This run uses the IHP SG13G2 PDK with a modified .lib file. The gates' delay, capacitance and power values were changed, so the results differ from those of the original IHP SG13G2. The other PDK files (.lef, .gds, wire RC) are unchanged.

--- src/rtl/writeback_queue_pkg.sv ---
// Shared types and constants for the writeback stage.
// Load funct3 encodings, datapath widths and the queue entry layout.
package writeback_queue_pkg;

  localparam int XLEN       = 64;
  localparam int REG_ADDR_W = 5;

  localparam logic [2:0] F3_LB  = 3'd0;
  localparam logic [2:0] F3_LH  = 3'd1;
  localparam logic [2:0] F3_LW  = 3'd2;
  localparam logic [2:0] F3_LD  = 3'd3;
  localparam logic [2:0] F3_LBU = 3'd4;
  localparam logic [2:0] F3_LHU = 3'd5;
  localparam logic [2:0] F3_LWU = 3'd6;

  typedef logic [REG_ADDR_W-1:0] reg_addr_t;

  typedef struct packed {
    reg_addr_t       rd;
    logic [XLEN-1:0] data;
  } wb_entry_t;

endpackage

--- src/rtl/writeback_queue_if.sv ---
// Producer-side handshakes into the writeback queue.
// The ALU path and the load path each carry a valid/ready pair.
interface writeback_queue_if;
  import writeback_queue_pkg::*;

  logic            alu_valid;
  logic            alu_ready;
  reg_addr_t       alu_rd;
  logic [XLEN-1:0] alu_data;

  logic            mem_valid;
  logic            mem_ready;
  reg_addr_t       mem_rd;
  logic [63:0]     mem_data;
  logic [2:0]      mem_funct3;
  logic [2:0]      mem_addr_lo;

  modport master (
    output alu_valid, alu_rd, alu_data,
    output mem_valid, mem_rd, mem_data,
    output mem_funct3, mem_addr_lo,
    input  alu_ready, mem_ready
  );

  modport slave (
    input  alu_valid, alu_rd, alu_data,
    input  mem_valid, mem_rd, mem_data,
    input  mem_funct3, mem_addr_lo,
    output alu_ready, mem_ready
  );

endinterface

--- src/rtl/writeback_queue_load_extend.sv ---
// Load data alignment and sign/zero extension.
// The offset is masked to natural alignment for each access size.
module load_extend
  import writeback_queue_pkg::*;
(
  input  logic [63:0]     data,
  input  logic [2:0]      funct3,
  input  logic [2:0]      addr_lo,
  output logic [XLEN-1:0] ext
);

  logic [7:0]  b;
  logic [15:0] h;
  logic [31:0] w;

  assign b = data[{addr_lo, 3'b000} +: 8];
  assign h = data[{addr_lo[2:1], 4'b0000} +: 16];
  assign w = data[{addr_lo[2], 5'b00000} +: 32];

  always_comb begin
    ext = '0;
    unique case (1'b1)
      (funct3 == F3_LB):  ext = {{(XLEN-8){b[7]}}, b};
      (funct3 == F3_LH):  ext = {{(XLEN-16){h[15]}}, h};
      (funct3 == F3_LW):  ext = {{(XLEN-32){w[31]}}, w};
      (funct3 == F3_LD):  ext = data;
      (funct3 == F3_LBU): ext = {{(XLEN-8){1'b0}}, b};
      (funct3 == F3_LHU): ext = {{(XLEN-16){1'b0}}, h};
      (funct3 == F3_LWU): ext = {{(XLEN-32){1'b0}}, w};
      default:            ext = '0;
    endcase
  end

endmodule

--- src/rtl/writeback_queue.sv ---
// In-order writeback FIFO feeding the register file write port.
// Merges ALU and load results, drains one per cycle, flags pending rds.
module writeback_queue
  import writeback_queue_pkg::*;
#(
  parameter int DEPTH = 4
) (
  input  logic               clk,
  input  logic               rst,
  writeback_queue_if.slave   prod,
  output logic               reg_write,
  output reg_addr_t          rd_addr,
  output logic [XLEN-1:0]    rd_data,
  input  reg_addr_t          rs1_addr,
  input  reg_addr_t          rs2_addr,
  output logic               rs1_pending,
  output logic               rs2_pending
);

  localparam int PW = $clog2(DEPTH);
  localparam int CW = PW + 1;

  wb_entry_t        q [DEPTH];
  logic [DEPTH-1:0] vld;
  logic [PW-1:0]    rd_ptr, wr_ptr;
  logic [CW-1:0]    count;

  logic            rdy, deq;
  logic            mem_st, alu_st;
  logic [XLEN-1:0] mem_ext;
  logic [PW-1:0]   rd_ptr_n, alu_slot;
  logic [CW-1:0]   count_n;
  wb_entry_t       mem_ent, alu_ent, head_n;
  logic            head_vld_n;

  load_extend u_ext (
    .data    (prod.mem_data),
    .funct3  (prod.mem_funct3),
    .addr_lo (prod.mem_addr_lo),
    .ext     (mem_ext)
  );

  // No credit for a same-cycle pop: room for two is judged on the flop.
  assign rdy            = !rst && (count <= CW'(DEPTH - 2));
  assign prod.alu_ready = rdy;
  assign prod.mem_ready = rdy;

  assign mem_st  = prod.mem_valid && rdy && (prod.mem_rd != '0);
  assign alu_st  = prod.alu_valid && rdy && (prod.alu_rd != '0);
  assign mem_ent = '{rd: prod.mem_rd, data: mem_ext};
  assign alu_ent = '{rd: prod.alu_rd, data: prod.alu_data};

  assign deq      = (count != '0);
  assign rd_ptr_n = rd_ptr + PW'(deq);
  assign alu_slot = wr_ptr + PW'(mem_st);
  assign count_n  = count + CW'(mem_st) + CW'(alu_st) - CW'(deq);

  // Next head: a surviving old entry, else the oldest one arriving now.
  always_comb begin
    head_n     = '0;
    head_vld_n = 1'b0;
    if (count > CW'(deq)) begin
      head_n     = q[rd_ptr_n];
      head_vld_n = 1'b1;
    end else if (mem_st) begin
      head_n     = mem_ent;
      head_vld_n = 1'b1;
    end else if (alu_st) begin
      head_n     = alu_ent;
      head_vld_n = 1'b1;
    end
  end

  always_ff @(posedge clk) begin
    if (mem_st) q[wr_ptr]   <= mem_ent;
    if (alu_st) q[alu_slot] <= alu_ent;
  end

  always_ff @(posedge clk) begin
    if (rst) begin
      rd_ptr    <= '0;
      wr_ptr    <= '0;
      count     <= '0;
      vld       <= '0;
      reg_write <= 1'b0;
      rd_addr   <= '0;
      rd_data   <= '0;
    end else begin
      count_ovf: assert (count_n <= CW'(DEPTH));
      if (deq)    vld[rd_ptr]   <= 1'b0;
      if (mem_st) vld[wr_ptr]   <= 1'b1;
      if (alu_st) vld[alu_slot] <= 1'b1;
      rd_ptr    <= rd_ptr_n;
      wr_ptr    <= wr_ptr + PW'(mem_st) + PW'(alu_st);
      count     <= count_n;
      reg_write <= head_vld_n;
      rd_addr   <= head_n.rd;
      rd_data   <= head_n.data;
    end
  end

  always_comb begin
    rs1_pending = 1'b0;
    rs2_pending = 1'b0;
    for (int i = 0; i < DEPTH; i++) begin
      if (vld[i] && q[i].rd == rs1_addr) rs1_pending = 1'b1;
      if (vld[i] && q[i].rd == rs2_addr) rs2_pending = 1'b1;
    end
    rs1_pending = rs1_pending && !rst && (rs1_addr != '0);
    rs2_pending = rs2_pending && !rst && (rs2_addr != '0);
  end

endmodule
--- src/flat_wrapper.sv ---
// flat-port wrapper written by rule: the top's interface ports become plain ports
module writeback_queue_flat import writeback_queue_pkg::*;
#(
  parameter int DEPTH = 4
)
  (clk, rst, reg_write, rd_addr, rd_data, rs1_addr, rs2_addr, rs1_pending, rs2_pending, prod_alu_valid, prod_alu_rd, prod_alu_data, prod_mem_valid, prod_mem_rd, prod_mem_data, prod_mem_funct3, prod_mem_addr_lo, prod_alu_ready, prod_mem_ready);
  writeback_queue_if prod_i ();
  input  logic clk;
  input  logic rst;
  output logic reg_write;
  output reg_addr_t rd_addr;
  output logic [XLEN-1:0] rd_data;
  input  reg_addr_t rs1_addr;
  input  reg_addr_t rs2_addr;
  output logic rs1_pending;
  output logic rs2_pending;
  input wire logic [$bits(prod_i.alu_valid)-1:0] prod_alu_valid;
  input wire logic [$bits(prod_i.alu_rd)-1:0] prod_alu_rd;
  input wire logic [$bits(prod_i.alu_data)-1:0] prod_alu_data;
  input wire logic [$bits(prod_i.mem_valid)-1:0] prod_mem_valid;
  input wire logic [$bits(prod_i.mem_rd)-1:0] prod_mem_rd;
  input wire logic [$bits(prod_i.mem_data)-1:0] prod_mem_data;
  input wire logic [$bits(prod_i.mem_funct3)-1:0] prod_mem_funct3;
  input wire logic [$bits(prod_i.mem_addr_lo)-1:0] prod_mem_addr_lo;
  output wire logic [$bits(prod_i.alu_ready)-1:0] prod_alu_ready;
  output wire logic [$bits(prod_i.mem_ready)-1:0] prod_mem_ready;
  assign prod_i.alu_valid = prod_alu_valid;
  assign prod_i.alu_rd = prod_alu_rd;
  assign prod_i.alu_data = prod_alu_data;
  assign prod_i.mem_valid = prod_mem_valid;
  assign prod_i.mem_rd = prod_mem_rd;
  assign prod_i.mem_data = prod_mem_data;
  assign prod_i.mem_funct3 = prod_mem_funct3;
  assign prod_i.mem_addr_lo = prod_mem_addr_lo;
  assign prod_alu_ready = prod_i.alu_ready;
  assign prod_mem_ready = prod_i.mem_ready;
  writeback_queue #(.DEPTH(DEPTH)) u_core (.clk(clk), .rst(rst), .prod(prod_i), .reg_write(reg_write), .rd_addr(rd_addr), .rd_data(rd_data), .rs1_addr(rs1_addr), .rs2_addr(rs2_addr), .rs1_pending(rs1_pending), .rs2_pending(rs2_pending));
endmodule
--- config.mk ---
export PLATFORM = ihp-sg13g2
export DESIGN_NAME = writeback_queue_flat
export DESIGN_NICKNAME = d
export VERILOG_FILES = /design/src/rtl/writeback_queue_pkg.sv /design/src/rtl/writeback_queue_if.sv /design/src/rtl/writeback_queue_load_extend.sv /design/src/rtl/writeback_queue.sv /design/src/flat_wrapper.sv
export SDC_FILE = /design/constraint.sdc
export NUM_CORES = 1
export LEC_CHECK = 0
export ABC_CLOCK_PERIOD_IN_PS = 3600
export BUFFER_PORTS_ARGS = -buffer_cell sg13g2_buf_4
export CORE_MARGIN = 25
export CORE_UTILIZATION = 40
export CTS_BUF_LIST = sg13g2_buf_2 sg13g2_buf_4 sg13g2_buf_8
export DETAILED_ROUTE_END_ITERATION = 10
export HOLD_SLACK_MARGIN = 0.15
export LIB_FILES = /design/modified/sg13g2_stdcell_typ_1p20V_25C.lib
export PLACE_DENSITY = 0.54
export SLEW_MARGIN = 20
export SYNTH_ARGS = -nofsm -noshare
export SYNTH_HDL_FRONTEND = slang
export SYNTH_SLANG_ARGS = --single-unit
--- constraint.sdc ---
create_clock -name clk -period 3.6 [get_ports clk]
set_input_delay 0.36 -clock clk [delete_from_list [all_inputs] [get_ports clk]]
set_output_delay 0.36 -clock clk [all_outputs]
set_load 0.02 [all_outputs]
--- ihp-sg13g2_excerpts/config.mk ---
# From ihp-sg13g2/config.mk (excerpt)
# A value set with ?= is a default, which the design's own settings replace.
export DONT_USE_CELLS += \
sg13g2_lgcp_1 \
sg13g2_sighold \
sg13g2_slgcp_1 \
sg13g2_dfrbp_2
export IO_PLACER_V ?= Metal2
export IO_PLACER_H ?= Metal3
export CORE_MARGIN ?= 17.5
export PLACE_DENSITY ?= 0.65
export MIN_ROUTING_LAYER    ?= Metal2
export MAX_ROUTING_LAYER    ?= Metal5
--- ihp-sg13g2_excerpts/tech.lef ---
# From ihp-sg13g2/lef/sg13g2_tech.lef (excerpt)
LAYER Metal1
  TYPE ROUTING ;
  DIRECTION HORIZONTAL ;
  PITCH 0.42 ;
  WIDTH 0.16 ;
END Metal1
LAYER Metal2
  TYPE ROUTING ;
  DIRECTION VERTICAL ;
  PITCH 0.48 ;
  WIDTH 0.20 ;
END Metal2
LAYER Metal3
  TYPE ROUTING ;
  DIRECTION HORIZONTAL ;
  PITCH 0.42 ;
  WIDTH 0.20 ;
END Metal3
LAYER Metal4
  TYPE ROUTING ;
  DIRECTION VERTICAL ;
  PITCH 0.48 ;
  WIDTH 0.20 ;
END Metal4
LAYER Metal5
  TYPE ROUTING ;
  DIRECTION HORIZONTAL ;
  PITCH 0.42 ;
  WIDTH 0.20 ;
END Metal5
# From ihp-sg13g2/lef/sg13g2_stdcell.lef (excerpt)
SITE CoreSite
  CLASS CORE ;
  SIZE 0.48 BY 3.78 ;
END CoreSite
--- ihp-sg13g2_excerpts/setRC.tcl ---
# From ihp-sg13g2/setRC.tcl (excerpt)
# kohm/um and pF/um, for estimates until the routed wires are extracted.
set_layer_rc -layer Metal2 -resistance 2.53519E-03 -capacitance 1.69121E-04
set_layer_rc -layer Metal3 -resistance 1.54329E-03 -capacitance 1.82832E-04
set_layer_rc -layer Metal4 -resistance 6.31424E-04 -capacitance 1.66454E-04
set_layer_rc -layer Metal5 -resistance 6.84051E-04 -capacitance 8.57431E-05
set_wire_rc -signal -resistance 2.07259E-03 -capacitance 1.73072E-04
set_wire_rc -clock -resistance 2.48603E-03 -capacitance 1.44812E-04
--- ihp-sg13g2_excerpts/modified/cells.lib ---
/* modified .lib (not the original values) */
/* An excerpt, not the whole library; the values are the modified ones that the flow read. Cells:
   for some kinds of gate, the type with the most instances after synthesis of the first run. It
   also covers part of the worst setup path after synthesis of the first run. Some of that path's
   arcs have their delay table, with only the index points near the path's slews and loads. Of an
   arc's conditions, only those that set its delay on the path are kept. Further tables are
   examples, with their first few index points only. Other cells, attributes and tables are omitted.
   */
/* /design/modified/sg13g2_stdcell_typ_1p20V_25C.lib (modified) */
library (sg13g2_stdcell_typ_1p20V_25C) {
  delay_model : table_lookup;
  capacitive_load_unit (1,pf);
  leakage_power_unit : "1pW";
  time_unit : "1ns";
  voltage_unit : "1V";
  nom_voltage : 1.2;
  power_lut_template (POWER_7x7ds1) {
    variable_1 : input_transition_time;
    variable_2 : total_output_net_capacitance;
  }
  lu_table_template (TIMING_DELAY_7x7ds1) {
    variable_1 : input_net_transition;
    variable_2 : total_output_net_capacitance;
  }
  power_lut_template (passive_POWER_7x1ds1) {
    variable_1 : input_transition_time;
  }
  cell (sg13g2_a21o_1) {
    area : 12.7008;
    pin (X) {
      direction : "output";
      function : "((A1*A2)+B1)";
      max_capacitance : 0.3;
      timing () {
        related_pin : "B1";
        timing_sense : positive_unate;
        timing_type : combinational;
        when : "(A1 * !A2)";
        cell_fall (TIMING_DELAY_7x7ds1) {
          index_1 ("0.0966, 0.174, 0.3294");
          index_2 ("0.001, 0.0234, 0.039");
          values ( \
            "0.22059, 0.337563, 0.402842", \
            "0.263084, 0.382792, 0.448418", \
            "0.325418, 0.449334, 0.515473" \
          );
        }
      }
    }
    pin (A1) {
      direction : "input";
      capacitance : 0.00230994;
    }
    pin (A2) {
      direction : "input";
      capacitance : 0.00238624;
    }
    pin (B1) {
      direction : "input";
      capacitance : 0.00223689;
    }
  }
  cell (sg13g2_a22oi_1) {
    area : 10.8486;
    cell_leakage_power : 83.319;
    pin (Y) {
      direction : "output";
      function : "!((A1*A2)+(B1*B2))";
      max_capacitance : 0.3;
      internal_power () {
        related_pin : "B2";
        rise_power (POWER_7x7ds1) {
          index_1 ("0.0186, 0.0966, 0.174");
          index_2 ("0.001, 0.0234");
          values ( \
            "0.00180286, 0.0019731", \
            "0.00161837, 0.00181556", \
            "0.00165488, 0.00180204" \
          );
        }
      }
    }
    pin (A1) {
      direction : "input";
      capacitance : 0.00263807;
    }
    pin (A2) {
      direction : "input";
      capacitance : 0.00263134;
    }
    pin (B1) {
      direction : "input";
      capacitance : 0.00258219;
    }
    pin (B2) {
      direction : "input";
      capacitance : 0.00256308;
    }
  }
  cell (sg13g2_and2_1) {
    area : 9.072;
    cell_leakage_power : 79.8138;
    pin (X) {
      direction : "output";
      function : "(A*B)";
      max_capacitance : 0.3;
      timing () {
        related_pin : "A";
        timing_sense : positive_unate;
        timing_type : combinational;
        cell_rise (TIMING_DELAY_7x7ds1) {
          index_1 ("0.0186, 0.0966");
          index_2 ("0.001, 0.0234, 0.039");
          values ( \
            "0.0735902, 0.149941, 0.198451", \
            "0.109321, 0.186752, 0.235178" \
          );
        }
      }
    }
    pin (A) {
      direction : "input";
      capacitance : 0.00246628;
    }
    pin (B) {
      direction : "input";
      capacitance : 0.00246004;
    }
  }
  cell (sg13g2_buf_1) {
    area : 7.2576;
    cell_leakage_power : 79.4282;
    pin (X) {
      direction : "output";
      function : "A";
      max_capacitance : 0.3;
    }
    pin (A) {
      direction : "input";
      capacitance : 0.00215022;
    }
  }
  cell (sg13g2_buf_16) {
    area : 45.36;
    pin (X) {
      direction : "output";
      function : "A";
      max_capacitance : 4.8;
      timing () {
        related_pin : "A";
        timing_sense : positive_unate;
        timing_type : combinational;
        cell_fall (TIMING_DELAY_7x7ds1) {
          index_1 ("0.0186, 0.0966");
          index_2 ("0.001, 0.3744, 0.624");
          values ( \
            "0.0624917, 0.128264, 0.163659", \
            "0.0991554, 0.166209, 0.201516" \
          );
        }
      }
    }
    pin (A) {
      direction : "input";
      capacitance : 0.0161974;
    }
  }
  cell (sg13g2_buf_4) {
    area : 14.5152;
    pin (X) {
      direction : "output";
      function : "A";
      max_capacitance : 1.2;
      timing () {
        related_pin : "A";
        timing_sense : positive_unate;
        timing_type : combinational;
        cell_fall (TIMING_DELAY_7x7ds1) {
          index_1 ("0.0186, 0.0966");
          index_2 ("0.001, 0.0936");
          values ( \
            "0.0618202, 0.12538", \
            "0.0988466, 0.163404" \
          );
        }
      }
    }
    pin (A) {
      direction : "input";
      capacitance : 0.00351704;
    }
  }
  cell (sg13g2_dfrbpq_1) {
    area : 48.9888;
    cell_leakage_power : 393.097;
    pin (Q) {
      direction : "output";
      function : "IQ";
      max_capacitance : 0.3;
      timing () {
        related_pin : "CLK";
        timing_sense : non_unate;
        timing_type : rising_edge;
        cell_rise (TIMING_DELAY_7x7ds1) {
          index_1 ("0.0186, 0.0966, 0.174");
          index_2 ("0.001, 0.0234");
          values ( \
            "0.15006, 0.212694", \
            "0.186128, 0.249314", \
            "0.21077, 0.27384" \
          );
        }
      }
    }
    pin (CLK) {
      direction : "input";
      capacitance : 0.00296356;
      internal_power () {
        rise_power (passive_POWER_7x1ds1) {
          index_1 ("0.0186, 0.0966, 0.174");
          values ( \
            "0.00673855, 0.0065029, 0.00651901" \
          );
        }
      }
    }
    pin (D) {
      direction : "input";
      capacitance : 0.00151899;
    }
    pin (RESET_B) {
      direction : "input";
      capacitance : 0.00544273;
    }
    ff (IQ,IQN) {
      clear : "RESET_B'";
      clocked_on : "CLK";
      next_state : "D";
    }
  }
  cell (sg13g2_inv_1) {
    area : 5.4432;
    cell_leakage_power : 70.5636;
    pin (Y) {
      direction : "output";
      function : "!(A)";
      max_capacitance : 0.3;
      timing () {
        related_pin : "A";
        timing_sense : negative_unate;
        timing_type : combinational;
        cell_rise (TIMING_DELAY_7x7ds1) {
          index_1 ("0.0186, 0.0966, 0.174");
          index_2 ("0.001, 0.0234, 0.039");
          values ( \
            "0.0312583, 0.129043, 0.194768", \
            "0.0605468, 0.193616, 0.26196", \
            "0.0751781, 0.244766, 0.32108" \
          );
        }
      }
    }
    pin (A) {
      direction : "input";
      capacitance : 0.00229396;
    }
  }
  cell (sg13g2_mux2_1) {
    area : 18.144;
    cell_leakage_power : 152.73;
    pin (X) {
      direction : "output";
      function : "(!S*A0)+(S*A1)";
      max_capacitance : 0.3;
      timing () {
        related_pin : "A0";
        timing_sense : positive_unate;
        timing_type : combinational;
        cell_rise (TIMING_DELAY_7x7ds1) {
          index_1 ("0.0186, 0.0966, 0.174");
          index_2 ("0.001, 0.0234");
          values ( \
            "0.108867, 0.206182", \
            "0.157805, 0.255578", \
            "0.191107, 0.290111" \
          );
        }
      }
    }
    pin (A0) {
      direction : "input";
      capacitance : 0.00225225;
    }
    pin (A1) {
      direction : "input";
      capacitance : 0.00233653;
    }
    pin (S) {
      direction : "input";
      capacitance : 0.00409075;
    }
  }
  cell (sg13g2_nand2_1) {
    area : 7.2576;
    cell_leakage_power : 60.9342;
    pin (Y) {
      direction : "output";
      function : "!(A*B)";
      max_capacitance : 0.3;
      internal_power () {
        related_pin : "B";
        rise_power (POWER_7x7ds1) {
          index_1 ("0.0186, 0.0966, 0.174");
          index_2 ("0.001, 0.0234, 0.039");
          values ( \
            "0.00161125, 0.00173311, 0.00171273", \
            "0.00148524, 0.00162067, 0.00162496", \
            "0.00158133, 0.00156973, 0.00160038" \
          );
        }
      }
    }
    pin (A) {
      direction : "input";
      capacitance : 0.0024819;
    }
    pin (B) {
      direction : "input";
      capacitance : 0.00256118;
    }
  }
  cell (sg13g2_nand2_2) {
    area : 10.8864;
    pin (Y) {
      direction : "output";
      function : "!(A*B)";
      max_capacitance : 0.6;
      timing () {
        related_pin : "B";
        timing_sense : negative_unate;
        timing_type : combinational;
        cell_fall (TIMING_DELAY_7x7ds1) {
          index_1 ("0.174, 0.3294");
          index_2 ("0.001, 0.0468");
          values ( \
            "0.0841643, 0.240027", \
            "0.104051, 0.301666" \
          );
        }
      }
    }
    pin (A) {
      direction : "input";
      capacitance : 0.00480879;
    }
    pin (B) {
      direction : "input";
      capacitance : 0.00491329;
    }
  }
  cell (sg13g2_nor3_1) {
    area : 9.072;
    cell_leakage_power : 109.347;
    pin (Y) {
      direction : "output";
      function : "!(A+B+C)";
      max_capacitance : 0.3;
    }
    pin (A) {
      direction : "input";
      capacitance : 0.00298087;
    }
    pin (B) {
      direction : "input";
      capacitance : 0.00299204;
    }
    pin (C) {
      direction : "input";
      capacitance : 0.00286977;
    }
  }
  cell (sg13g2_nor4_2) {
    area : 21.7728;
    pin (Y) {
      direction : "output";
      function : "!(A+B+C+D)";
      max_capacitance : 0.6;
      timing () {
        related_pin : "A";
        timing_sense : negative_unate;
        timing_type : combinational;
        cell_rise (TIMING_DELAY_7x7ds1) {
          index_1 ("0.0186, 0.0966, 0.174");
          index_2 ("0.001, 0.0468");
          values ( \
            "0.156798, 0.544421", \
            "0.192691, 0.581089", \
            "0.216173, 0.608632" \
          );
        }
      }
    }
    pin (A) {
      direction : "input";
      capacitance : 0.00570129;
    }
    pin (B) {
      direction : "input";
      capacitance : 0.00565999;
    }
    pin (C) {
      direction : "input";
      capacitance : 0.00561534;
    }
    pin (D) {
      direction : "input";
      capacitance : 0.00547863;
    }
  }
  cell (sg13g2_o21ai_1) {
    area : 9.072;
    cell_leakage_power : 126.64;
    pin (Y) {
      direction : "output";
      function : "!((A1+A2)*B1)";
      max_capacitance : 0.3;
      timing () {
        related_pin : "A1";
        timing_sense : negative_unate;
        timing_type : combinational;
        cell_rise (TIMING_DELAY_7x7ds1) {
          index_1 ("0.0186, 0.0966, 0.174");
          index_2 ("0.001, 0.0234");
          values ( \
            "0.0681783, 0.2281", \
            "0.0972553, 0.261153", \
            "0.116162, 0.28944" \
          );
        }
      }
    }
    pin (A1) {
      direction : "input";
      capacitance : 0.00269724;
    }
    pin (A2) {
      direction : "input";
      capacitance : 0.00267248;
    }
    pin (B1) {
      direction : "input";
      capacitance : 0.0025677;
    }
  }
  cell (sg13g2_or2_1) {
    area : 9.072;
    cell_leakage_power : 81.5754;
    pin (X) {
      direction : "output";
      function : "(A+B)";
      max_capacitance : 0.3;
      timing () {
        related_pin : "A";
        timing_sense : positive_unate;
        timing_type : combinational;
        cell_rise (TIMING_DELAY_7x7ds1) {
          index_1 ("0.0966, 0.174, 0.3294, 0.6408");
          index_2 ("0.001, 0.0234");
          values ( \
            "0.110366, 0.188833", \
            "0.138646, 0.21814", \
            "0.179582, 0.261312", \
            "0.23451, 0.325234" \
          );
        }
      }
    }
    pin (A) {
      direction : "input";
      capacitance : 0.00199969;
    }
    pin (B) {
      direction : "input";
      capacitance : 0.00186067;
    }
  }
  cell (sg13g2_tiehi) {
    area : 7.2576;
    cell_leakage_power : 61.5501;
    pin (L_HI) {
      direction : "output";
      function : "1";
    }
  }
  cell (sg13g2_xor2_1) {
    area : 14.5152;
    cell_leakage_power : 105.346;
    pin (X) {
      direction : "output";
      function : "(A^B)";
      max_capacitance : 0.3;
      timing () {
        related_pin : "A";
        timing_sense : non_unate;
        timing_type : combinational;
        cell_rise (TIMING_DELAY_7x7ds1) {
          index_1 ("0.0186, 0.0966");
          index_2 ("0.001, 0.0234");
          values ( \
            "0.0763441, 0.247867", \
            "0.113541, 0.290897" \
          );
        }
      }
    }
    pin (A) {
      direction : "input";
      capacitance : 0.00586018;
    }
    pin (B) {
      direction : "input";
      capacitance : 0.00523832;
    }
  }
}
The following results are with the modified .lib, not the original.
## Use of the excerpt's cells after synthesis of the first run

Instances and area:

| cell | number | area of all instances (um^2) |
|---|---|---|
| nand2_1 | 364 | 2,641.8 |
| dfrbpq_1 | 357 | 17,489.0 |
| buf_1 | 240 | 1,741.8 |
| a22oi_1 | 206 | 2,234.8 |
| o21ai_1 | 205 | 1,859.8 |
| inv_1 | 145 | 789.3 |
| mux2_1 | 113 | 2,050.3 |
| a21o_1 | 100 | 1,270.1 |
| nor3_1 | 72 | 653.2 |
| buf_4 | 53 | 769.3 |
| and2_1 | 45 | 408.2 |
| or2_1 | 42 | 381.0 |
| xor2_1 | 34 | 493.5 |
| buf_16 | 10 | 453.6 |
| nor4_2 | 4 | 87.1 |
| nand2_2 | 3 | 32.7 |
| tiehi | 1 | 7.3 |
| other types (21) | 952 | 9,917.5 |
| all cells | 2,946 | 43,280.2 |

## Worst setup path after synthesis of the first run, arc by arc

OpenSTA, ideal clock, no wires.

| launch | value |
|---|---|
| path kind | input -> register |
| arrival at the input port | 0.3600 ns |

Arc by arc:

| cell | timing arc | edge in and out | slew at the input (ns) | load (pF) | arc delay (ns) | output arrival (ns) |
|---|---|---|---|---|---|---|
| buf_16 | A to X | fall to fall | 0.0000 | 0.0183 | 0.0568 | 0.4168 |
| nor4_2 | A to Y | fall to rise | 0.0186 | 0.0076 | 0.2129 | 0.6297 |
| nand2_2 | B to Y | rise to fall | 0.1785 | 0.0034 | 0.0929 | 0.7226 |
| buf_4 | A to X | fall to fall | 0.0491 | 0.0150 | 0.0860 | 0.8086 |
| a221oi_1 | B2 to Y | fall to rise | 0.0273 | 0.0048 | 0.2594 | 1.0680 |
| or2_1 | A to X | rise to rise | 0.2323 | 0.0083 | 0.1801 | 1.2481 |
| buf_8 | A to X | rise to rise | 0.0590 | 0.0247 | 0.0840 | 1.3320 |
| buf_16 | A to X | rise to rise | 0.0274 | 0.0914 | 0.0773 | 1.4094 |
| buf_16 | A to X | rise to rise | 0.0364 | 0.0259 | 0.0688 | 1.4782 |
| a221oi_1 | A2 to Y | rise to fall | 0.0211 | 0.0022 | 0.1108 | 1.5890 |
| a21o_1 | B1 to X | fall to fall | 0.1230 | 0.0015 | 0.2378 | 1.8268 |

| at the end point | value |
|---|---|
| arrival time | 1.8268 ns |
| required time | 3.4782 ns |
| slack | 1.6513 ns |

The following results are with the modified .lib, not the original.
==> results of run 1 <==
synthesized netlist by cell type, types with 68 or more instances:
cell / number
nor3_1: 72
o21ai_1: 205
buf_1: 240
nand2b_1: 89
a21o_1: 100
nand2_1: 364
dfrbpq_1: 357
nand3_1: 358
a221oi_1: 68
a22oi_1: 206
inv_1: 145
buf_2: 109
mux2_1: 113
a21oi_1: 139
logic make-up after synthesis:
family | Yosys count | share of synthesized area
AO/OA/AOI/OAI | 719 | 0.176
XOR/XNOR | 47 | 0.0158
buffers and inverters | 586 | 0.124
flip-flops | 357 | 0.404
multiplexers | 126 | 0.0588
other | 1 | 0.000168
AND/OR/NAND/NOR | 1110 | 0.221
flip-flops by register name, indices dropped and copies added (netlist names):
| signal | count |
|---|---|
| u_core.rd_ptr | 2 |
| u_core.rd_addr | 5 |
| u_core.reg_write | 1 |
| u_core.vld | 4 |
| u_core.wr_ptr | 2 |
| u_core.count | 3 |
| u_core.q | 276 |
| u_core.rd_data | 64 |
metrics by stage:
stage	setup WS, ns	hold WS [ns]	cells	utilization
2_1_floorplan	1.65	0.257	3302	-
5_1_grt	0.432	0.181	3534	0.458
4_1_cts	0.707	0.179	3534	0.458
3_3_place_gp	0.661	0.279	3471	0.445
3_5_place_dp	0.526	0.287	3471	0.445
6_report	0.671	0.224	3534	0.458
metal layers:
| layer | part of all wire | routed length (um) | track usage |
|---|---|---|---|
| Metal2 | 0.47 | 59100 | 0.255 |
| Metal3 | 0.48 | 60500 | 0.195 |
| Metal4 | 0.051 | 6500 | 0.00449 |
| Metal5 | 0.0023 | 291 | 0.0000474 |
final timing paths:
| kind | start | to |
|---|---|---|
| worst min-delay path | rst | u_core.rd_ptr[1] |
| worst min register to register | u_core.q[3][12] | u_core.q[3][12] |
| worst max register to register | u_core.count[2] | u_core.q[1][23] |
| worst max-delay path | u_core.count[2] | u_core.q[1][23] |
power breakdown:
group          internal (mW)  switching [mW]  total, mW
clock network          0.837            1.11       1.95
logic                  0.948            1.26       2.21
registers               4.33           0.465       4.79
total                   6.11            2.84       8.96
layout make-up:
cell class                      instances  share of cell area
Clock buffer                           59              0.0281
Clock inverter                          4            0.000668
Inverter                              149              0.0167
Multi-Input combinational cell       2002               0.418
Sequential cell                       357               0.358
Tie cell                              357              0.0530
Timing Repair Buffer                  606               0.126
==> out/metrics.cfg, run 1 <==
[flow_run]
max-cap-violations = 0

[placement]
port_buffers = 231
place_area_um2 = 47500
dp_hpwl_mm = 104
place.gp.congestion = 0.543

[route]
viasPerCell = 6.49
vias = 22900
wirelength_mm = 126
drt-wirelength-per-cell_um = 35.8
drc_errors = 0
postRouteAntennaNets = 0
first_iter_violations = 1615
dr.pass1.iters = 5

[final_layout]
nets = 3686
multi_input_area_um2 = 20400
final_common_cell = nand2_1
syn_to_final_growth_pct = 13.0
mostFrequentLayoutCells = nand2_1, nand3_1, dfrbpq_1, tiehi, buf_1
n_fill_cell = 6632
diodes = 0
finalInstanceArea_um2 = 48900
regArea_um2 = 17500
layout-drive-gt1-share = 0.0996

[setup_path]
critPathMaxFanout = 8
crit_arrival_ns = 3.13
critPathKind = reg2reg
worst-r2r-cell-count = 9
critPathLaunchType = register
worst-r2r-setup-slack_ns = 0.67
crit_chain = nor2_2 -> buf_1 -> and3_1 -> a221oi_1 -> nor2_1 -> buf_2 -> buf_1 -> a22oi_1 -> mux2_1
end_kind = register
crit_required_ns = 3.80
critPathTopFamily = simple AND/OR/NAND/NOR gates
cp.depth = 9
slowest_delay_ns = 0.73
crit_buf_inv = 3
crit_slowest_cell = nor2_1
timing.critical_path.mode_cell = buf_1

[timing]
fin_crit_ns = 2.93
setup_viol = 0
hold_viol_final = 0
worst_pin_slew_ns = 0.965
fanout_violations = 0
fin_setup_tns_ns = 0
fmax_ghz = 0.341
max_slew_margin = 0.615
slew_violations = 0
rsz0062_at_grt = false
finalCritPeriodShare = 0.814
skew_ns = 0.0281

[hold_path]
hold_path_class = in2reg
hold_path_depth = 2

[power_and_ir_drop]
powerDensity_nw_per_um2 = 183
ir_worst_vdd_mv = 7.03
p_leak_nw = 3860
design_power_total_mw = 8.96

[synthesis]
synth-seq-cells = 357
synth_area_leaders = dfrbpq_1, nand3_1, nand2_1
synth_top_area_frac = 0.404
synth_ff_type = dfrbpq_1
ys_types = 38
syn_area_um2 = 43300
ys_seq_area_frac = 0.404
syn_inst = 2946
avgSynthCellArea_um2 = 14.7
yosysTopAreaCell = dfrbpq_1
yosys_warnings = 1

[clocking]
tritoncts = built
clk_latency_ns = 0.34
cts-root-buf = buf_8
htreeDepth = 3
cts_resized = 0
clockBufferDepth = 3
cts_sinks = 357
cts_made_buffers = 55
cts_hold_buffers = 0
path_clk_slew_ns = 0.04
cts_setup_buffers = 0

[global_routing]
grt_pass1_vias = 22900
grt.overflow.total = 0
antenna_found_initial = 0
grt_usage = 0.112
grt_max_degree = 9
grt_pass1_wl_mm = 183

[outcome]
status = finished clean

[floorplanning]
coreArea_um2 = 107000
fp.dieH_um = 379
die_area_um2 = 144000
fp-row-count = 86
start_util = 0.406
boundaryPins = 232
chipWidth_um = 379
nWellTaps = 0

Power figures use the tool's default switching activity.
==> run 2, diff against run 1 <==
--- a/config.mk
+++ b/config.mk
@@ -5,7 +5,8 @@
 export SDC_FILE = /design/constraint.sdc
 export NUM_CORES = 1
 export LEC_CHECK = 0
-export ABC_CLOCK_PERIOD_IN_PS = 3600
+export ABC_AREA = 1
+export ABC_CLOCK_PERIOD_IN_PS = 2990
 export BUFFER_PORTS_ARGS = -buffer_cell sg13g2_buf_4
 export CORE_MARGIN = 25
 export CORE_UTILIZATION = 40
==> constraint.sdc (replaced) <==
create_clock -name clk -period 2.99 [get_ports clk]
set_input_delay 0.299 -clock clk [delete_from_list [all_inputs] [get_ports clk]]
set_output_delay 0.299 -clock clk [all_outputs]
set_load 0.02 [all_outputs]
The following results are with the modified .lib, not the original.
==> run 2 against run 1 <==
Clock skew down 0.015 ns; core utilization rose by 0.94 points; critical path type is now in2reg; non-clock buffer count fell by 31; synthesized cell count is 15% higher; routed wire length fell by 7.0%; worst hold slack worse by 0.022 ns; global-route usage shrank 0.60 points; largest cell class unchanged; critical path depth grew 6; combinational power rose by 61%; final area barely moved; sequential share of layout area barely moved; register-to-register slack worse by 0.19 ns.
==> out/metrics.cfg, run 2 <==
[outcome]
status = finished clean

[placement]
place.gp.congestion = 0.554
port_buffers = 231
dp_hpwl_mm = 96.4

[power_and_ir_drop]
pwr-share-seq = 0.497
powerDensity_nw_per_um2 = 242
p_comb_frac = 0.300
ir_worst_vdd_mv = 14.6
p_leak_nw = 3720
pwr-share-clk = 0.202
p_int_mw = 7.50
switching_share = 0.366
p_switching_mw = 4.33

[setup_path]
startpoint = rst
worstReg2RegStart = u_core.count[2]
worst-r2r-setup-slack_ns = 0.48
regToRegEndpoint = u_core.q[1][63]
worst-r2r-cell-count = 13
crit_arrival_ns = 2.97
crit_required_ns = 3.20
critPathMaxFanout = 8
critPathLaunchType = input pin
critPathKind = in2reg
end_kind = register

[synthesis]
synth_top_area_frac = 0.411
synth_area_leaders = dfrbpq_1, o21ai_1, nand2_1
synth.top_cells.by_count = nand2_1, o21ai_1, inv_1
synth_comb_area_leader = simple AND/OR/NAND/NOR gates
yosys_warnings = 1
ys_seq_area_frac = 0.411
synth-compound-area-share = 0.161
yosysTopAreaCell = dfrbpq_1
avgSynthCellArea_um2 = 12.5
syn_area_um2 = 42600
syn_inst = 3399
ys_types = 31
synthMostInstantiatedCell = nand2_1
synth_xor_area_frac = 0.00546
yosys.area_share.simple = 0.268
muxShareOfSynthArea = 0.000853
synth-seq-cells = 357
synth_ff_type = dfrbpq_1

[floorplanning]
fp.dieH_um = 376
die_area_um2 = 142000
start_util = 0.407
boundaryPins = 232
nWellTaps = 0
fp-row-count = 85
coreArea_um2 = 105000
chipWidth_um = 376

[timing]
hold_viol_final = 0
max_slew_margin = 0.756
setup_viol = 0
worst_pin_slew_ns = 0.611
slew_violations = 0
fin_crit_ns = 2.76
fmax_ghz = 0.363
fin_setup_tns_ns = 0
rsz0062_at_grt = false
fanout_violations = 0
skew_ns = 0.0136
finalCritPeriodShare = 0.922

[clocking]
clockBufferDepth = 3
cts_sinks = 357
cts_setup_buffers = 0
cts-root-buf = buf_8
tritoncts = built
clk_latency_ns = 0.34
cts_made_buffers = 55
path_clk_slew_ns = 0.04
htreeDepth = 3
cts_hold_buffers = 0
cts_resized = 0

[final_layout]
max_flop_register = u_core.q
nets = 4205
mostFrequentLayoutCells = nand2_1, o21ai_1, inv_1
regArea_um2 = 17500
reg_top3 = u_core.q: 276 flops, u_core.rd_data: 64 flops, u_core.rd_addr: 5 flops
diodes = 0
n_fill_cell = 6660
utilization = 0.468
syn_to_final_growth_pct = 14.9
layout-drive-gt1-share = 0.0962
final_common_cell = nand2_1
largest_register_ff_count = 276
multi_input_area_um2 = 18600

[hold_path]
worstHoldStart = prod_alu_data[46]
hold_path_depth = 3
hold_path_end = u_core.q[0][46]
hold_path_class = in2reg

[global_routing]
grt_pass1_vias = 22900
antenna_found_initial = 0
grt_max_degree = 9
grt.overflow.total = 0
grt_usage = 0.106
grt_pass1_wl_mm = 174

[route]
wirelength_mm = 118
drc_errors = 0
drt-wirelength-per-cell_um = 29.0
dr.pass1.iters = 5
first_iter_violations = 1159
viasPerCell = 5.59
postRouteAntennaNets = 0
vias = 22700

[flow_run]
max-cap-violations = 0

==> run 2: cell count changes after synthesis, moves of 94 or more <==
cell,previous run,this run
a21o_1,100,0
a21oi_1,139,40
a22oi_1,206,0
buf_1,240,112
inv_1,145,473
mux2_1,113,2
nand2_1,364,747
nand3_1,358,264
nor2_1,60,246
o21ai_1,205,704
==> run 2: cells by family (layout without fill, tap and decap cells) <==
| logic type | after synthesis | after routing |
|---|---|---|
| simple gates | 1435 | 1435 |
| buf+inv | 836 | 1136 |
| compound gates | 752 | 752 |
| flops | 357 | 357 |
| xor+xnor | 16 | 16 |
| mux | 2 | 2 |
| other cells | 1 | 357 |
==> run 2: worst max path at each step <==
stage	slack, ns	endpoint
after floorplan	1.29	u_core.q[0][7]
after global placement	0.43	u_core.q[1][25]
after detailed placement	0.30	u_core.q[1][63]
after CTS	0.49	u_core.q[1][63]
after global routing	0.09	u_core.q[1][19]
final	0.23	u_core.q[1][63]
==> run 2: routing by layer <==
metal	global-route usage	wire length, um	up-vias	part of all wire
Metal4	0.00263	3720	0	0.032
Metal3	0.183	56100	562	0.48
Metal1	-	-	11900	-
Metal2	0.245	57800	10200	0.49
Metal5	0	0	-	0
==> run 2: area by class of cell <==
cell class                      instances  area share
Tie cell                              357      0.0530
Sequential cell                       357       0.358
Inverter                              496      0.0574
Clock buffer                           62      0.0290
Timing Repair Buffer                  575       0.123
Multi-Input combinational cell       2205       0.380
Clock inverter                          3    0.000445
==> run 2: power groups by stage <==
stage	Clock [mW]	Sequential, mW	Combinational (mW)
finish	2.40	5.89	3.55
detailed placement	0	5.92	3.53
global route	2.62	6.00	4.08
global placement	0	5.90	3.47
floorplan	0	5.74	2.37
CTS	2.43	5.89	3.55
==> run 2: critical path, cell delays in order <==
cell           delay [ns]
dlygate4sd3_1        0.36
buf_4                0.11
inv_16               0.05
nand4_1              0.20
inv_2                0.10
nand3_1              0.24
nand2_2              0.11
nand2_2              0.17
buf_1                0.24
nor2_2               0.47
buf_8                0.20
buf_2                0.08
buf_1                0.16
o21ai_1              0.10
o21ai_1              0.05
==> run 2: metrics by stage <==
step	std cells	area (um2)	hold slack, ns	worst slack [ns]	total power [mW]
final	4055	48900	0.201	0.233	11.8
after CTS	4049	48800	0.157	0.485	11.9
after floorplan	3755	45100	0.261	1.29	8.11
after detailed placement	3984	47400	0.280	0.300	9.45
after global placement	3983	47400	0.276	0.430	9.37
after global routing	4055	48900	0.150	0.0895	12.7
==> run 3, diff against run 2 <==
--- a/config.mk
+++ b/config.mk
@@ -6,11 +6,11 @@
 export NUM_CORES = 1
 export LEC_CHECK = 0
 export ABC_AREA = 1
-export ABC_CLOCK_PERIOD_IN_PS = 2990
+export ABC_CLOCK_PERIOD_IN_PS = 3400
 export BUFFER_PORTS_ARGS = -buffer_cell sg13g2_buf_4
 export CORE_MARGIN = 25
 export CORE_UTILIZATION = 40
-export CTS_BUF_LIST = sg13g2_buf_2 sg13g2_buf_4 sg13g2_buf_8
+export CTS_BUF_LIST = sg13g2_buf_2
 export DETAILED_ROUTE_END_ITERATION = 10
 export HOLD_SLACK_MARGIN = 0.15
 export LIB_FILES = /design/modified/sg13g2_stdcell_typ_1p20V_25C.lib
@@ -18,4 +18,5 @@
 export SLEW_MARGIN = 20
 export SYNTH_ARGS = -nofsm -noshare
 export SYNTH_HDL_FRONTEND = slang
+export SYNTH_HIERARCHICAL = 1
 export SYNTH_SLANG_ARGS = --single-unit
==> constraint.sdc (replaced) <==
create_clock -name clk -period 3.4 [get_ports clk]
set_input_delay 0.34 -clock clk [delete_from_list [all_inputs] [get_ports clk]]
set_output_delay 0.34 -clock clk [all_outputs]
set_load 0.02 [all_outputs]
The following results are with the modified .lib, not the original.
==> run 3 against run 2 <==
Non-clock buffer count grew 176; area after synthesis increased by 0.48%; clock skew increased by 0.036 ns; the flow now finishes with violations (fanout limit); highest routed layer is now Metal5.
==> out/metrics.cfg, run 3 <==
[outcome]
status = finished, violations left
violations = fanout limit

[route]
postRouteAntennaNets = 0
drt-metal2-wl_mm = 60.7
first_iter_violations = 1369
drc_errors = 0
wl_metal4_mm = 3.62
wl_metal3_mm = 58.9
wirelength_mm = 124
dr.pass1.iters = 5
vias = 24000
drt-wirelength-per-cell_um = 27.6
viasPerCell = 5.37

[hold_path]
worstHoldStart = prod_mem_data[45]
hold_path_depth = 5
hold_path_class = in2reg

[floorplanning]
chipWidth_um = 377
die_area_um2 = 142000
fp.dieH_um = 377
fp-row-count = 86
boundaryPins = 232
start_util = 0.403
coreArea_um2 = 106000
nWellTaps = 0

[global_routing]
grt_usage = 0.111
antenna_found_initial = 0
grt_max_degree = 17
grt.overflow.total = 0
grt_pass1_vias = 23800
grt_pass1_wl_mm = 179

[synthesis]
syn_inst = 3462
ys_types = 30
synth.top_cells.by_count = o21ai_1, nand2_1, inv_1
synth_ff_type = dfrbpq_1
avgSynthCellArea_um2 = 12.4
syn_area_um2 = 42800
synth_top_area_frac = 0.409
ys_seq_area_frac = 0.409
synth-seq-cells = 357
yosysTopAreaCell = dfrbpq_1
synth_area_leaders = dfrbpq_1, o21ai_1, nand2_1
synthMostInstantiatedCell = o21ai_1
yosys_warnings = 5

[power_and_ir_drop]
pwr-share-seq = 0.429
p_switching_mw = 5.30
p_leak_nw = 3570
ir_worst_vdd_mv = 8.80
switching_share = 0.423
pwr-share-clk = 0.150
p_comb_frac = 0.421
powerDensity_nw_per_um2 = 237
p_int_mw = 7.24

[clocking]
cts-root-buf = buf_2
clockBufferDepth = 3
clk_latency_ns = 0.68
tritoncts = built
cts_sinks = 357
htreeDepth = 4
cts_resized = 0
cts_made_buffers = 116
path_clk_slew_ns = 0.05

[setup_path]
critPathLaunchType = input pin
worstReg2RegStart = u_core/count[2]
startpoint = rst
crit_arrival_ns = 3.53
end_kind = register
critPathMaxFanout = 8
critPathKind = in2reg
crit_required_ns = 3.95
worst-r2r-cell-count = 13

[final_layout]
nets = 4576
final_common_cell = o21ai_1
max_flop_register = u_core/q
reg_top3 = u_core/q: 276 flops, u_core/rd_data: 64 flops, u_core/rd_addr: 5 flops
layout-drive-gt1-share = 0.101
syn_to_final_growth_pct = 23.5
mostFrequentLayoutCells = o21ai_1, nand2_1, inv_1
diodes = 0
fin_cells = 4471
largest_register_ff_count = 276
n_fill_cell = 6724

[timing]
slew_violations = 0
worst_pin_slew_ns = 0.572
max_slew_margin = 0.772
setup_viol = 0
fanout_violations = 1
hold_viol_final = 0
fin_setup_tns_ns = 0
rsz0062_at_grt = false
finalCritPeriodShare = 0.875
fin_crit_ns = 2.98
skew_ns = 0.0495
fmax_ghz = 0.336

[placement]
dp_cells = 4129
dp_hpwl_mm = 99.5
place.gp.congestion = 0.567
port_buffers = 231

[flow_run]
max-cap-violations = 0

[run 3: cell types whose count changed in the layout (fill, tap and decap cells not counted), moves of 57 or more]
| cell | previous run | this run |
|---|---|---|
| buf_8 | 60 | 3 |
| nand2_1 | 747 | 629 |
| nand2b_1 | 60 | 235 |
| buf_2 | 28 | 187 |
| dlygate4sd3_1 | 6 | 171 |
| nor2_1 | 246 | 183 |
| inv_1 | 473 | 623 |
[run 3: final cells by class]
| cell class | instances | area (um2) | share of cell area |
|---|---|---|---|
| Multi-Input combinational cell | 2202 | 18900 | 0.358 |
| Clock buffer | 168 | 1520 | 0.0289 |
| Clock inverter | 3 | 21.8 | 0.000412 |
| Tie cell | 357 | 2590 | 0.0491 |
| Inverter | 633 | 3490 | 0.0661 |
| Sequential cell | 357 | 17500 | 0.331 |
| Timing Repair Buffer | 751 | 8800 | 0.167 |
[run 3: layer usage]
metal	GRT usage	vias up	share of wire
Metal5	0.000955	-	0.0024
Metal4	0.00171	17	0.029
Metal3	0.194	552	0.48
Metal2	0.251	10800	0.49
Metal1	-	12600	-
[run 3: cell families (layout without fill, tap and decap cells)]
logic type,after synthesis,in the layout,synth area share
other,1,357,0.000170
AO/OA/AOI/OAI,782,782,0.167
AND/OR/NAND/NOR,1380,1380,0.260
multiplexers,21,21,0.00891
buffers and inverters,902,1555,0.149
XOR/XNOR,19,19,0.00645
flip-flops,357,357,0.409
[run 3: worst max-delay path, cell delays in order]
cell	delay [ns]
dlygate4sd3_1	0.35
dlygate4sd3_1	0.38
buf_4	0.09
nor2_2	0.07
nand3_1	0.18
inv_4	0.09
nand2_2	0.15
xnor2_1	0.33
nand2_2	0.13
nor2_1	0.18
buf_1	0.24
buf_1	0.22
buf_1	0.22
nand2_1	0.10
nand3_1	0.07
dlygate4sd3_1	0.37
[run 3: path summary, 6_finish.rpt]
| kind | to | slack (ns) |
|---|---|---|
| max | u_core/q[1][33] | 0.42 |
| max reg2reg | u_core/q[1][33] | 0.67 |
| min | u_core/q[1][45] | 0.25 |
| min reg2reg | u_core/q[3][60] | 0.29 |
[run 3: what timing repair did]
item                                    4_1_cts  5_1_grt
hold buffers                                106       65
setup buffers                                 0        0
endpoints found under the hold margin       348       71
endpoints found under the setup margin        0        0
[run 3: power groups by stage]
stage | clock, mW | combinational (mW) | sequential [mW]
floorplan | 0 | 3.19 | 5.33
global placement | 0 | 5.00 | 5.41
detailed placement | 0 | 5.01 | 5.43
CTS | 1.89 | 5.20 | 5.38
global route | 2.11 | 6.04 | 5.48
finish | 1.88 | 5.28 | 5.38
[run 3: through the flow]
step	worst slack (ns)	hold WS [ns]	utilization	total power, mW	instance area, um2
after floorplan	1.64	0.262	-	8.52	45400
after global placement	0.688	0.274	0.457	10.4	48500
after detailed placement	0.647	0.278	0.457	10.4	48500
after CTS	0.654	0.151	0.488	12.5	51700
after global routing	0.275	0.150	0.498	13.6	52800
final	0.423	0.251	0.498	12.5	52800
